==> src/rtl/fifo_pkg.sv <==
// ---------------------------------------------------------------------------
// fifo_pkg
// Shared types and helpers for the flop-based threshold FIFO.
//   fifo_op_e : request decoded from {push, pop}
//   cnt_w()   : width of an occupancy counter able to hold 0..depth
// ---------------------------------------------------------------------------
package fifo_pkg;

  typedef enum logic [1:0] {
    IDLE     = 2'b00,
    POP      = 2'b01,
    PUSH     = 2'b10,
    PUSH_POP = 2'b11
  } fifo_op_e;

  // Occupancy runs from 0 to depth inclusive, hence depth+1 values
  function automatic int cnt_w(input int depth);
    return $clog2(depth + 1);
  endfunction

endpackage

==> src/rtl/fifo_ptr.sv <==
// ---------------------------------------------------------------------------
// fifo_ptr
// Wrapping read/write pointer for a circular buffer of any depth >= 2.
// Ports:
//   clk    in   rising-edge clock
//   rst    in   synchronous active-high reset, pointer returns to 0
//   i_inc  in   advance the pointer by one this cycle
//   o_ptr  out  current pointer value, 0..depth-1
// ---------------------------------------------------------------------------
module fifo_ptr #(
  parameter int depth = 16
) (
  input  logic                     clk,
  input  logic                     rst,
  input  logic                     i_inc,
  output logic [$clog2(depth)-1:0] o_ptr
);

  localparam int PW = $clog2(depth);

  logic [PW-1:0] r_ptr;

  // Explicit wrap at depth-1 so non-power-of-two depths work
  always_ff @(posedge clk) begin
    if (rst) begin
      r_ptr <= '0;
    end else if (i_inc) begin
      if (r_ptr == PW'(depth - 1)) begin
        r_ptr <= '0;
      end else begin
        r_ptr <= r_ptr + PW'(1);
      end
    end
  end

  assign o_ptr = r_ptr;

endmodule

==> src/rtl/fifo_flops_thr.sv <==
// ---------------------------------------------------------------------------
// fifo_flops_thr
// Flop-based synchronous FIFO built as a circular buffer with wrapping
// read/write pointers, an occupancy count, almost-full/almost-empty
// thresholds and sticky overflow/underflow flags.  FWFT=1 shows the head
// word on Dout combinationally; FWFT=0 registers Dout on each accepted pop.
// Ports:
//   clk, rst      clock and synchronous active-high reset
//   Din, push     write data and write request
//   pop           read request
//   clr_err       clears the sticky error flags
//   Dout          read data
//   full, pndng   count == depth / count != 0
//   almost_full   count >= depth-AF_MARGIN
//   almost_empty  count <= AE_MARGIN
//   count         current occupancy
//   overflow      sticky: push while full with no pop
//   underflow     sticky: pop while empty
// ---------------------------------------------------------------------------
module fifo_flops_thr
  import fifo_pkg::*;
#(
  parameter int depth     = 16,
  parameter int bits      = 32,
  parameter int AF_MARGIN = 2,
  parameter int AE_MARGIN = 2,
  parameter int FWFT      = 1
) (
  input  logic                      clk,
  input  logic                      rst,
  input  logic [bits-1:0]           Din,
  input  logic                      push,
  input  logic                      pop,
  input  logic                      clr_err,
  output logic [bits-1:0]           Dout,
  output logic                      full,
  output logic                      pndng,
  output logic                      almost_full,
  output logic                      almost_empty,
  output logic [cnt_w(depth)-1:0]   count,
  output logic                      overflow,
  output logic                      underflow
);

  localparam int CW = cnt_w(depth);
  localparam int PW = $clog2(depth);

  logic [bits-1:0] r_mem [depth];
  logic [CW-1:0]   r_count;
  logic            r_overflow;
  logic            r_underflow;

  logic [PW-1:0]   w_wrPtr;
  logic [PW-1:0]   w_rdPtr;
  fifo_op_e        w_op;
  logic            w_pushAcc;
  logic            w_popAcc;
  logic            w_pushErr;
  logic            w_popErr;

  assign w_op = fifo_op_e'({push, pop});

  // Accept decisions.  A pop is only honoured when data was already stored,
  // so a same-cycle push never satisfies a pop on an empty FIFO.  A push
  // into a full FIFO is allowed only when the pop frees a slot this cycle.
  always_comb begin
    w_pushAcc = 1'b0;
    w_popAcc  = 1'b0;
    w_pushErr = 1'b0;
    w_popErr  = 1'b0;
    case (w_op)
      PUSH: begin
        w_pushAcc = !full;
        w_pushErr = full;
      end
      POP: begin
        w_popAcc = pndng;
        w_popErr = !pndng;
      end
      PUSH_POP: begin
        w_popAcc  = pndng;
        w_popErr  = !pndng;
        w_pushAcc = !full || pndng;
        w_pushErr = full && !pndng;
      end
      default: begin
      end
    endcase
  end

  fifo_ptr #(.depth(depth)) u_wrPtr (
    .clk   (clk),
    .rst   (rst),
    .i_inc (w_pushAcc),
    .o_ptr (w_wrPtr)
  );

  fifo_ptr #(.depth(depth)) u_rdPtr (
    .clk   (clk),
    .rst   (rst),
    .i_inc (w_popAcc),
    .o_ptr (w_rdPtr)
  );

  // Storage is cleared on reset so Dout reads 0 afterwards in FWFT mode
  always_ff @(posedge clk) begin
    if (rst) begin
      for (int i = 0; i < depth; i++) begin
        r_mem[i] <= '0;
      end
    end else if (w_pushAcc) begin
      r_mem[w_wrPtr] <= Din;
    end
  end

  // Occupancy only moves when exactly one side is accepted
  always_ff @(posedge clk) begin
    if (rst) begin
      r_count <= '0;
    end else if (w_pushAcc && !w_popAcc) begin
      r_count <= r_count + CW'(1);
    end else if (w_popAcc && !w_pushAcc) begin
      r_count <= r_count - CW'(1);
    end
  end

  // Sticky error flags; a new error in the clearing cycle keeps the flag set
  always_ff @(posedge clk) begin
    if (rst) begin
      r_overflow  <= 1'b0;
      r_underflow <= 1'b0;
    end else begin
      if (w_pushErr) begin
        r_overflow <= 1'b1;
      end else if (clr_err) begin
        r_overflow <= 1'b0;
      end
      if (w_popErr) begin
        r_underflow <= 1'b1;
      end else if (clr_err) begin
        r_underflow <= 1'b0;
      end
    end
  end

  assign count        = r_count;
  assign full         = (r_count == CW'(depth));
  assign pndng        = (r_count != '0);
  assign almost_full  = (r_count >= CW'(depth - AF_MARGIN));
  assign almost_empty = (r_count <= CW'(AE_MARGIN));
  assign overflow     = r_overflow;
  assign underflow    = r_underflow;

  generate
    if (FWFT != 0) begin : g_fwft
      assign Dout = r_mem[w_rdPtr];
    end else begin : g_regRead
      logic [bits-1:0] r_dout;

      // Registered read: Dout takes the head word on an accepted pop only
      always_ff @(posedge clk) begin
        if (rst) begin
          r_dout <= '0;
        end else if (w_popAcc) begin
          r_dout <= r_mem[w_rdPtr];
        end
      end

      assign Dout = r_dout;
    end
  endgenerate

endmodule
==> config.mk <==
export PLATFORM = asap7
export DESIGN_NAME = fifo_flops_thr
export DESIGN_NICKNAME = d
export VERILOG_FILES = /design/src/rtl/fifo_pkg.sv /design/src/rtl/fifo_ptr.sv /design/src/rtl/fifo_flops_thr.sv
export SDC_FILE = /design/constraint.sdc
export NUM_CORES = 1
export LEC_CHECK = 0
export BUFFER_PORTS_ARGS = -buffer_cell BUFx2_ASAP7_75t_R
export CAP_MARGIN = 20
export CORE_MARGIN = 1.2
export CORE_UTILIZATION = 30
export CORNER = WC
export CTS_CLUSTER_SIZE = 8
export DETAILED_ROUTE_END_ITERATION = 8
export PLACE_DENSITY_LB_ADDON = 0.2
export SYNTH_ARGS = -nofsm -noshare
export SYNTH_HDL_FRONTEND = slang
export SYNTH_SLANG_ARGS = --single-unit
==> constraint.sdc <==
# times in ps, capacitances in fF
create_clock -name clk -period 940 [get_ports clk]
set_clock_uncertainty 10 [all_clocks]
set_input_delay 188 -clock clk [delete_from_list [all_inputs] [get_ports clk]]
set_output_delay 188 -clock clk [all_outputs]
set_load 10 [all_outputs]
Word level (Yosys, flattened, before mapping)
Memory sizes are Yosys's and may differ from the RTL's. A register that Yosys moved wholly into a read port is not among the register bits.
Cells that the tools add are included.
{ "totals": {"reg_bits": 15, "ramBits": 512, "in_bits": 37, "elab_cells": 53, "n_memories": 1} }
{ "op_classes": {"add_sub_neg": 4, "n_lt_le_gt_ge": 2, "n_eq_ne": 6, "mux": 21, "n_reduce_logical": 14} }
{ "memory_table": {"columns": ["name", "words", "word_bits", "rd", "rd_ports_with_merged_regs", "write_ports", "line_no", "source"], "rows": [
  ["r_mem", 16, 32, 1, 1, 16, "fifo_flops_thr.sv:48", "logic [bits-1:0] r_mem [depth];"]
]} }
{ "ops": {"columns": ["operator", "n"], "rows": [
  ["2-to-1 mux 32 bit", 1],
  ["OR reduction 32 bit", 1],
  ["2-to-1 mux 4 bit", 5],
  ["2-to-1 mux 1 bit", 11],
  ["2-to-1 mux 5 bit", 2],
  ["adder 4 x 1 -> 4 bit (second input constant)", 2],
  ["== test 4 bit (second input constant)", 2],
  ["nonzero test 2 bit", 3],
  ["adder 5 x 1 -> 5 bit (second input constant)", 1],
  ["== test 5 bit (second input constant)", 1],
  ["greater-or-equal comparator 5 x 4 -> 1 bit (second input constant)", 1],
  ["<= comparator 5 x 2 -> 1 bit (second input constant)", 1],
  ["nonzero test 5 bit", 1],
  ["subtractor 5 x 1 -> 5 bit (second input constant)", 1],
  ["== test 2 bit (second input constant)", 2],
  ["zero test 1 bit", 4],
  ["case mux 1 bit (2 select lines)", 2],
  ["logical AND 1 bit", 3],
  ["== test 2 x 1 -> 1 bit (second input constant)", 1],
  ["OR reduction 2 bit", 1],
  ["logical OR 1 bit", 1]
]} }

Longest topological paths before layout
Gate-level depths: netlist of run 1.
{ "logic_depth": {"ltp_word": 9, "depth_mapped": 9} }

By module
Synthesis of run 1 repeated with hierarchy kept, for this count alone.
{ "unflattened": {"cells_unflattened": 2945, "area_unflattened_um2": 390.482} }
{ "modules_own_cells": {"columns": ["module", "n_inst", "cells_each", "area_each_um2", "seq_area_each_um2"], "rows": [
  ["fifo_flops_thr", 1, 2901, 384.475, 151.340],
  ["fifo_ptr", 2, 22, 3.003, 1.166]
]} }

Worst setup path after synthesis of run 1
OpenSTA, ideal clock, no wires.
{ "synth_path": {"path_kind": "reg-to-output", "startpoint": "reg (tool-made name)", "endpoint": "out Dout[10]", "arrival_time_ps": 431.2, "required_ps": 742.0, "slack_ps": 310.7, "path_stages_with_launch": 8, "cell_sequence": "DFFHQNx1 BUFx2 BUFx2 BUFx2 BUFx2 AO21x1 AO21x1 AO21x1"} }
{ "synth_rtl": {"columns": ["item", "line_no", "source"], "rows": [
  ["to (decl)", "fifo_flops_thr.sv:35", "output logic [bits-1:0] Dout,"]
]} }

==> results of run 1 <==
report_power, final:
part	switching [mW]	internal, mW	leakage [nW]
logic	0.283	0.178	3850
registers	0.0134	0.551	1340
clock network	0.235	0.445	561
synthesized netlist by cell type (all sizes together) (2+ instances only):
library cell | number | area [sq um]
INV | 244 | 10.7
DFFHQN | 531 | 155
OA211 | 225 | 26.2
AO21 | 577 | 51.3
AO32 | 32 | 3.73
NOR2 | 2 | 0.175
OA21 | 35 | 3.57
BUF | 344 | 30.3
AND3 | 39 | 3.41
NAND2 | 229 | 20.0
OR3 | 68 | 5.95
XOR2 | 2 | 0.321
OAI22 | 2 | 0.292
AND4 | 18 | 1.85
AOI21 | 2 | 0.233
OR2 | 34 | 2.97
XNOR2 | 4 | 0.642
OAI21 | 36 | 4.20
OR4 | 4 | 0.408
NOR3 | 481 | 77.1
AND2 | 13 | 1.14
final timing paths:
check	cells after the start	from	end
setup / recovery	6	flop	Dout[9]
hold / removal	3	clr_err	underflow
setup reg to reg	6	count[1]	r_mem[11][8]
hold reg to reg	2	r_mem[15][17]	r_mem[15][17]
critical path, stage by stage, from the launching register on:
cell	delay [ps]
DFFHQNx3	127
BUFx5	93
OA211x2	109
OR3x1	47
AND3x1	28
AO21x1	45
BUFx2	63
area by class of cell:
class                      instances  area share (%)
clock inverter                     3           0.269
inverter                         244            2.56
multi-input combinational       1809            48.5
clock buffer                      89            6.01
tap                              336            2.32
timing repair buffer             168            3.63
sequential                       531            36.7
repair_timing:
item                                    in CTS  in global routing
resized for setup                            0                  1
endpoints found under the setup margin       0                 14
endpoints found under the hold margin        0                  0
setup buffers                                0                  6
state kept, by name (all words and copies together) (netlist names), named ones only:
signal	cells
count	5
overflow	1
r_mem	512
u_rdPtr.o_ptr	4
u_wrPtr.o_ptr	4
underflow	1
cell families after synthesis:
family / count (synthesis) / share of synthesized area, %
XOR/XNOR: 6 / 0.240
buffers and inverters: 588 / 10.2
AND/OR/NAND/NOR: 890 / 28.3
adder cells (fa/ha/maj): 1 / 0.0510
flip-flops: 531 / 38.7
AO/OA/AOI/OAI: 912 / 22.5
metrics by stage:
stage	power [mW]	hold WS, ps
finish	1.71	72.2
global route	1.77	59.2
CTS	1.72	58.2
detailed placement	1.04	84.4
global placement	1.04	83.5
floorplan	0.970	86.1
metal layers:
metal / wire length (microns) / share of wire [%] / GRT usage [%]
M2: 4070 / 42 / 17.6
M6: 0 / 0 / 0
M5: 196 / 2.0 / 1.43
M3: 4690 / 48 / 15.1
M7: 0 / 0 / 0
M4: 800 / 8.2 / 2.45
==> flow_summary.yaml, run 1 <==
timing:
  setup_slack_ps: 39.2
  post-route-min-period_ps: 901
  relSlewSlack_pct: 12.6
  fin_crit_sh_pct: 95.8
  finalMaxSlewViolations: 0
  finalSetupTns_ps: 0
  fmax_ghz: 1.11
  finalHoldViolations: 0
  rsz0062_at_grt: "no"
  setup_viol: 0
  worst_slew_pin_slew_ps: 280
layout:
  layout.cells.non_filler: 3180
  multi_input_area_sq_um: 205
  diodes: 0
  nNetsFinal: 2868
  area_delta_synth_final_pct: 5.39
  drive_gt1_share_pct: 22.6
  fillers: 5755
  finish.utilization_pct: 32.0
  fin_area_sq_um: 422
  final_cell_mix: "527 x DFFHQNx1, 518 x AO21x1, 481 x NOR3x1, 239 x INVx1, 229 x NAND2x1"
  final_common_cell: "DFFHQNx1"
  regArea_sq_um: 155
global_route:
  grt_overflow: 0
  grt_first_pass_wirelength_microns: 14200
  grt_pass1_vias: 23600
  grt_use_total_pct: 7.54
  grt_max_degree: 101
synth:
  syn_avg_cell_area_sq_um: 0.137
  syn_inst: 2928
  ys_async_sr_fraction_pct: 0
  synth_flop_cell: "DFFHQNx1"
  ys_ff_latch: 531
  ys_types: 35
  synth_nets: 2966
  yosysWarnings: 1
  seq_area_frac_synth_pct: 38.7
  netlist_area_sq_um: 400
floorplanning:
  die-area_sq_um: 1520
  die_w_microns: 38.9
  dieHeight_microns: 38.9
  ios: 80
  rows: 134
  initial_core_util_pct: 30.4
  design.core.area_sq_um: 1320
placement:
  hpwlAfterDp_microns: 5800
  dp_cells: 3082
  placed_area_sq_um: 395
  place_ws_ps: 146
  port_buffers: 79
  gp_congestion: 0.527
clock_tree:
  clock-sinks: 531
  clk_pin_slew_ps: 16
  clkLatencyLatePin_ps: 151
  cts_hold_buf: 0
  htreeDepth: 3
  ctsLongestPathBuffers: 3
  tritoncts.num_buffers: 76
  root_buffer: "BUFx8"
  cts_tree: "built"
run_status:
  status: "finished clean"
routing:
  firstDrtPassIters: 4
  vias_per_cell: 8.19
  drt_drc_violations_left: 0
  drtIter0Drc: 480
  ant_nets: 0
  wl_microns: 9760
  wire_per_inst_microns: 3.07
  num_vias: 26000
power_and_ir_drop:
  vdd_drop_max_mv: 1.70
  p_leak_nw: 5760
  power_density_nw_per_um2: 4060
worst_setup_path:
  critPathMaxFanout: 77
  worstPathRequired_ps: 742
  endpoint_kind: "primary output"
  reg2reg_slack_ps: 274
  path_class: "reg -> out"
  startpoint_type: "flop"
  arrival_ps: 703
run:
  cap_violations: 0
min_path:
  worstHoldPathType: "in -> reg"
No activity file was read; power rests on OpenSTA's default activity.
==> run 2, diff against run 1 <==
--- a/config.mk
+++ b/config.mk
@@ -8,11 +8,11 @@
 export BUFFER_PORTS_ARGS = -buffer_cell BUFx2_ASAP7_75t_R
 export CAP_MARGIN = 20
 export CORE_MARGIN = 1.2
-export CORE_UTILIZATION = 30
+export CORE_UTILIZATION = 50
 export CORNER = WC
 export CTS_CLUSTER_SIZE = 8
 export DETAILED_ROUTE_END_ITERATION = 8
-export PLACE_DENSITY_LB_ADDON = 0.2
+export PLACE_DENSITY = 0.68
 export SYNTH_ARGS = -nofsm -noshare
 export SYNTH_HDL_FRONTEND = slang
 export SYNTH_SLANG_ARGS = --single-unit
==> flow_summary.yaml, run 2 (same netlist as run 1, synthesis figures left out) <==
run_status:
  status: "finished clean"
worst_setup_path:
  path_class: "reg -> out"
  critPathMostFrequentCell: "AO21x1"
  endpoint_kind: "primary output"
  arrival_ps: 717
  path_cells: "BUFx6f -> OA211x2 -> OA21x2 -> AO21x1 -> AO21x1 -> BUFx2"
  worstPathRequired_ps: 742
  reg2reg_slack_ps: 253
  cpPeakStageDelay_ps: 144
  r2r_start: "count[1]"
  cp_num_buf_inv: 2
  cpLargestDelayFamily: "compound AO/OA/AOI/OAI gates"
  startpoint_type: "flop"
  critPathMaxFanout: 93
  slowest_stage: "DFFHQNx3"
timing:
  post-route-min-period_ps: 915
  finalHoldViolations: 0
  worst_slew_pin_slew_ps: 269
  finalSetupTns_ps: 0
  setup_viol: 0
  fmax_ghz: 1.09
  fin_crit_sh_pct: 97.3
  finalMaxSlewViolations: 0
  rsz0062_at_grt: "no"
  relSlewSlack_pct: 16.0
placement:
  dp_cells: 2986
  port_buffers: 79
  hpwlAfterDp_microns: 5090
  gp_congestion: 0.538
layout:
  final_common_cell: "DFFHQNx1"
  nNetsFinal: 2841
  area_delta_synth_final_pct: 4.02
  fillers: 3892
  top_regs: "r_mem: 512 flops, count: 5 flops"
  largest_reg_flops: 512
  drive_gt1_share_pct: 21.9
  diodes: 0
  final_cell_mix: "527 x DFFHQNx1, 518 x AO21x1, 481 x NOR3x1, 239 x INVx1, 229 x NAND2x1"
  layout.cells.non_filler: 3078
  top_register: "r_mem"
floorplanning:
  design.core.area_sq_um: 793
  die-area_sq_um: 942
  initial_core_util_pct: 50.5
  rows: 104
  die_w_microns: 30.7
  ios: 80
  dieHeight_microns: 30.7
global_route:
  grt_first_pass_wirelength_microns: 13200
  grt_overflow: 0
  grt_max_degree: 94
  grt_use_total_pct: 11.0
  grt_pass1_vias: 24200
clock_tree:
  cts_tree: "built"
  cts_hold_buf: 0
  clkLatencyLatePin_ps: 144
  cts_resized: 0
  clk_pin_slew_ps: 15
  postCtsSetupBuffers: 0
  htreeDepth: 3
  tritoncts.num_buffers: 76
  clock-sinks: 531
  ctsLongestPathBuffers: 3
  root_buffer: "BUFx8"
power_and_ir_drop:
  p_clk_share_pct: 39.5
  pwr-share-seq_pct: 33.5
  p_leak_nw: 5640
  vdd_drop_max_mv: 1.94
  internal-power_mw: 1.16
  p_switching_mw: 0.528
  power_density_nw_per_um2: 4060
  p_sw_share_pct: 31.3
  pwr-share-comb_pct: 27.0
routing:
  drt_drc_violations_left: 0
  drtIter0Drc: 656
  wl_microns: 8770
  firstDrtPassIters: 4
  vias_per_cell: 8.55
  wire_per_inst_microns: 2.85
  num_vias: 26300
  ant_nets: 0
run:
  cap_violations: 0
min_path:
  hold_start: "clr_err"
  worstHoldPathType: "in -> reg"
==> run 2: changes by cell type in the layout (fill, tap and decap cells not counted), sizes merged <==
cell	change
BUF	-31
CKINVDC	+1
INV	+3
==> run 2: area by class of cell <==
type,instances,area [sq um],area share [%]
flip-flops and latches,531,155,37.2
multi-input cells,1809,205,49.1
clock buffers,85,24.1,5.78
inverters,244,10.8,2.59
clock inverters,7,2.19,0.525
well taps,261,7.61,1.83
repair buffers,141,12.3,2.95
==> run 2: worst register-to-register path, stage by stage (launching register included) <==
cell and delay [ps]:
DFFHQNx1 122, AND4x2 60, AOI211x1 123, AND2x2 127, BUFx3 113, NOR3x1 68, AO21x2 47
==> run 2: layer usage <==
metal  track usage, %  vias to the layer above  routed length (microns)
M6                  0                        0                        0
M2               26.0                    14900                     3340
M3               22.8                     1442                     4300
M5               1.78                        0                      143
M1                  -                     9800                        -
M4               3.00                      157                      986
M7                  0                        -                        0
==> run 2: power by group through the flow <==
stage / logic [mW] / clock network, mW / registers (mW)
3_5_place_dp: 0.454 / 0 / 0.580
5_1_grt: 0.475 / 0.693 / 0.567
2_1_floorplan: 0.395 / 0 / 0.574
6_report: 0.456 / 0.668 / 0.566
3_3_place_gp: 0.452 / 0 / 0.579
4_1_cts: 0.455 / 0.671 / 0.567
==> run 2: final timing paths <==
path	to	cells past startpoint
worst min register to register	r_mem[15][28]	2
worst max register to register	r_mem[12][13]	6
worst max-delay path	Dout[22]	6
worst min-delay path	overflow	3
==> run 2: through the flow <==
step	hold WS, ps	total power, mW	area, sq um	worst slack (ps)	utilization [%]
CTS	73.3	1.69	417	46.8	52.5
global route	70.1	1.73	417	12.8	52.5
detailed placement	84.7	1.03	390	167	49.2
global placement	83.7	1.03	390	172	49.2
floorplan	86.1	0.970	400	311	-
finish	81.1	1.69	417	25.0	52.5
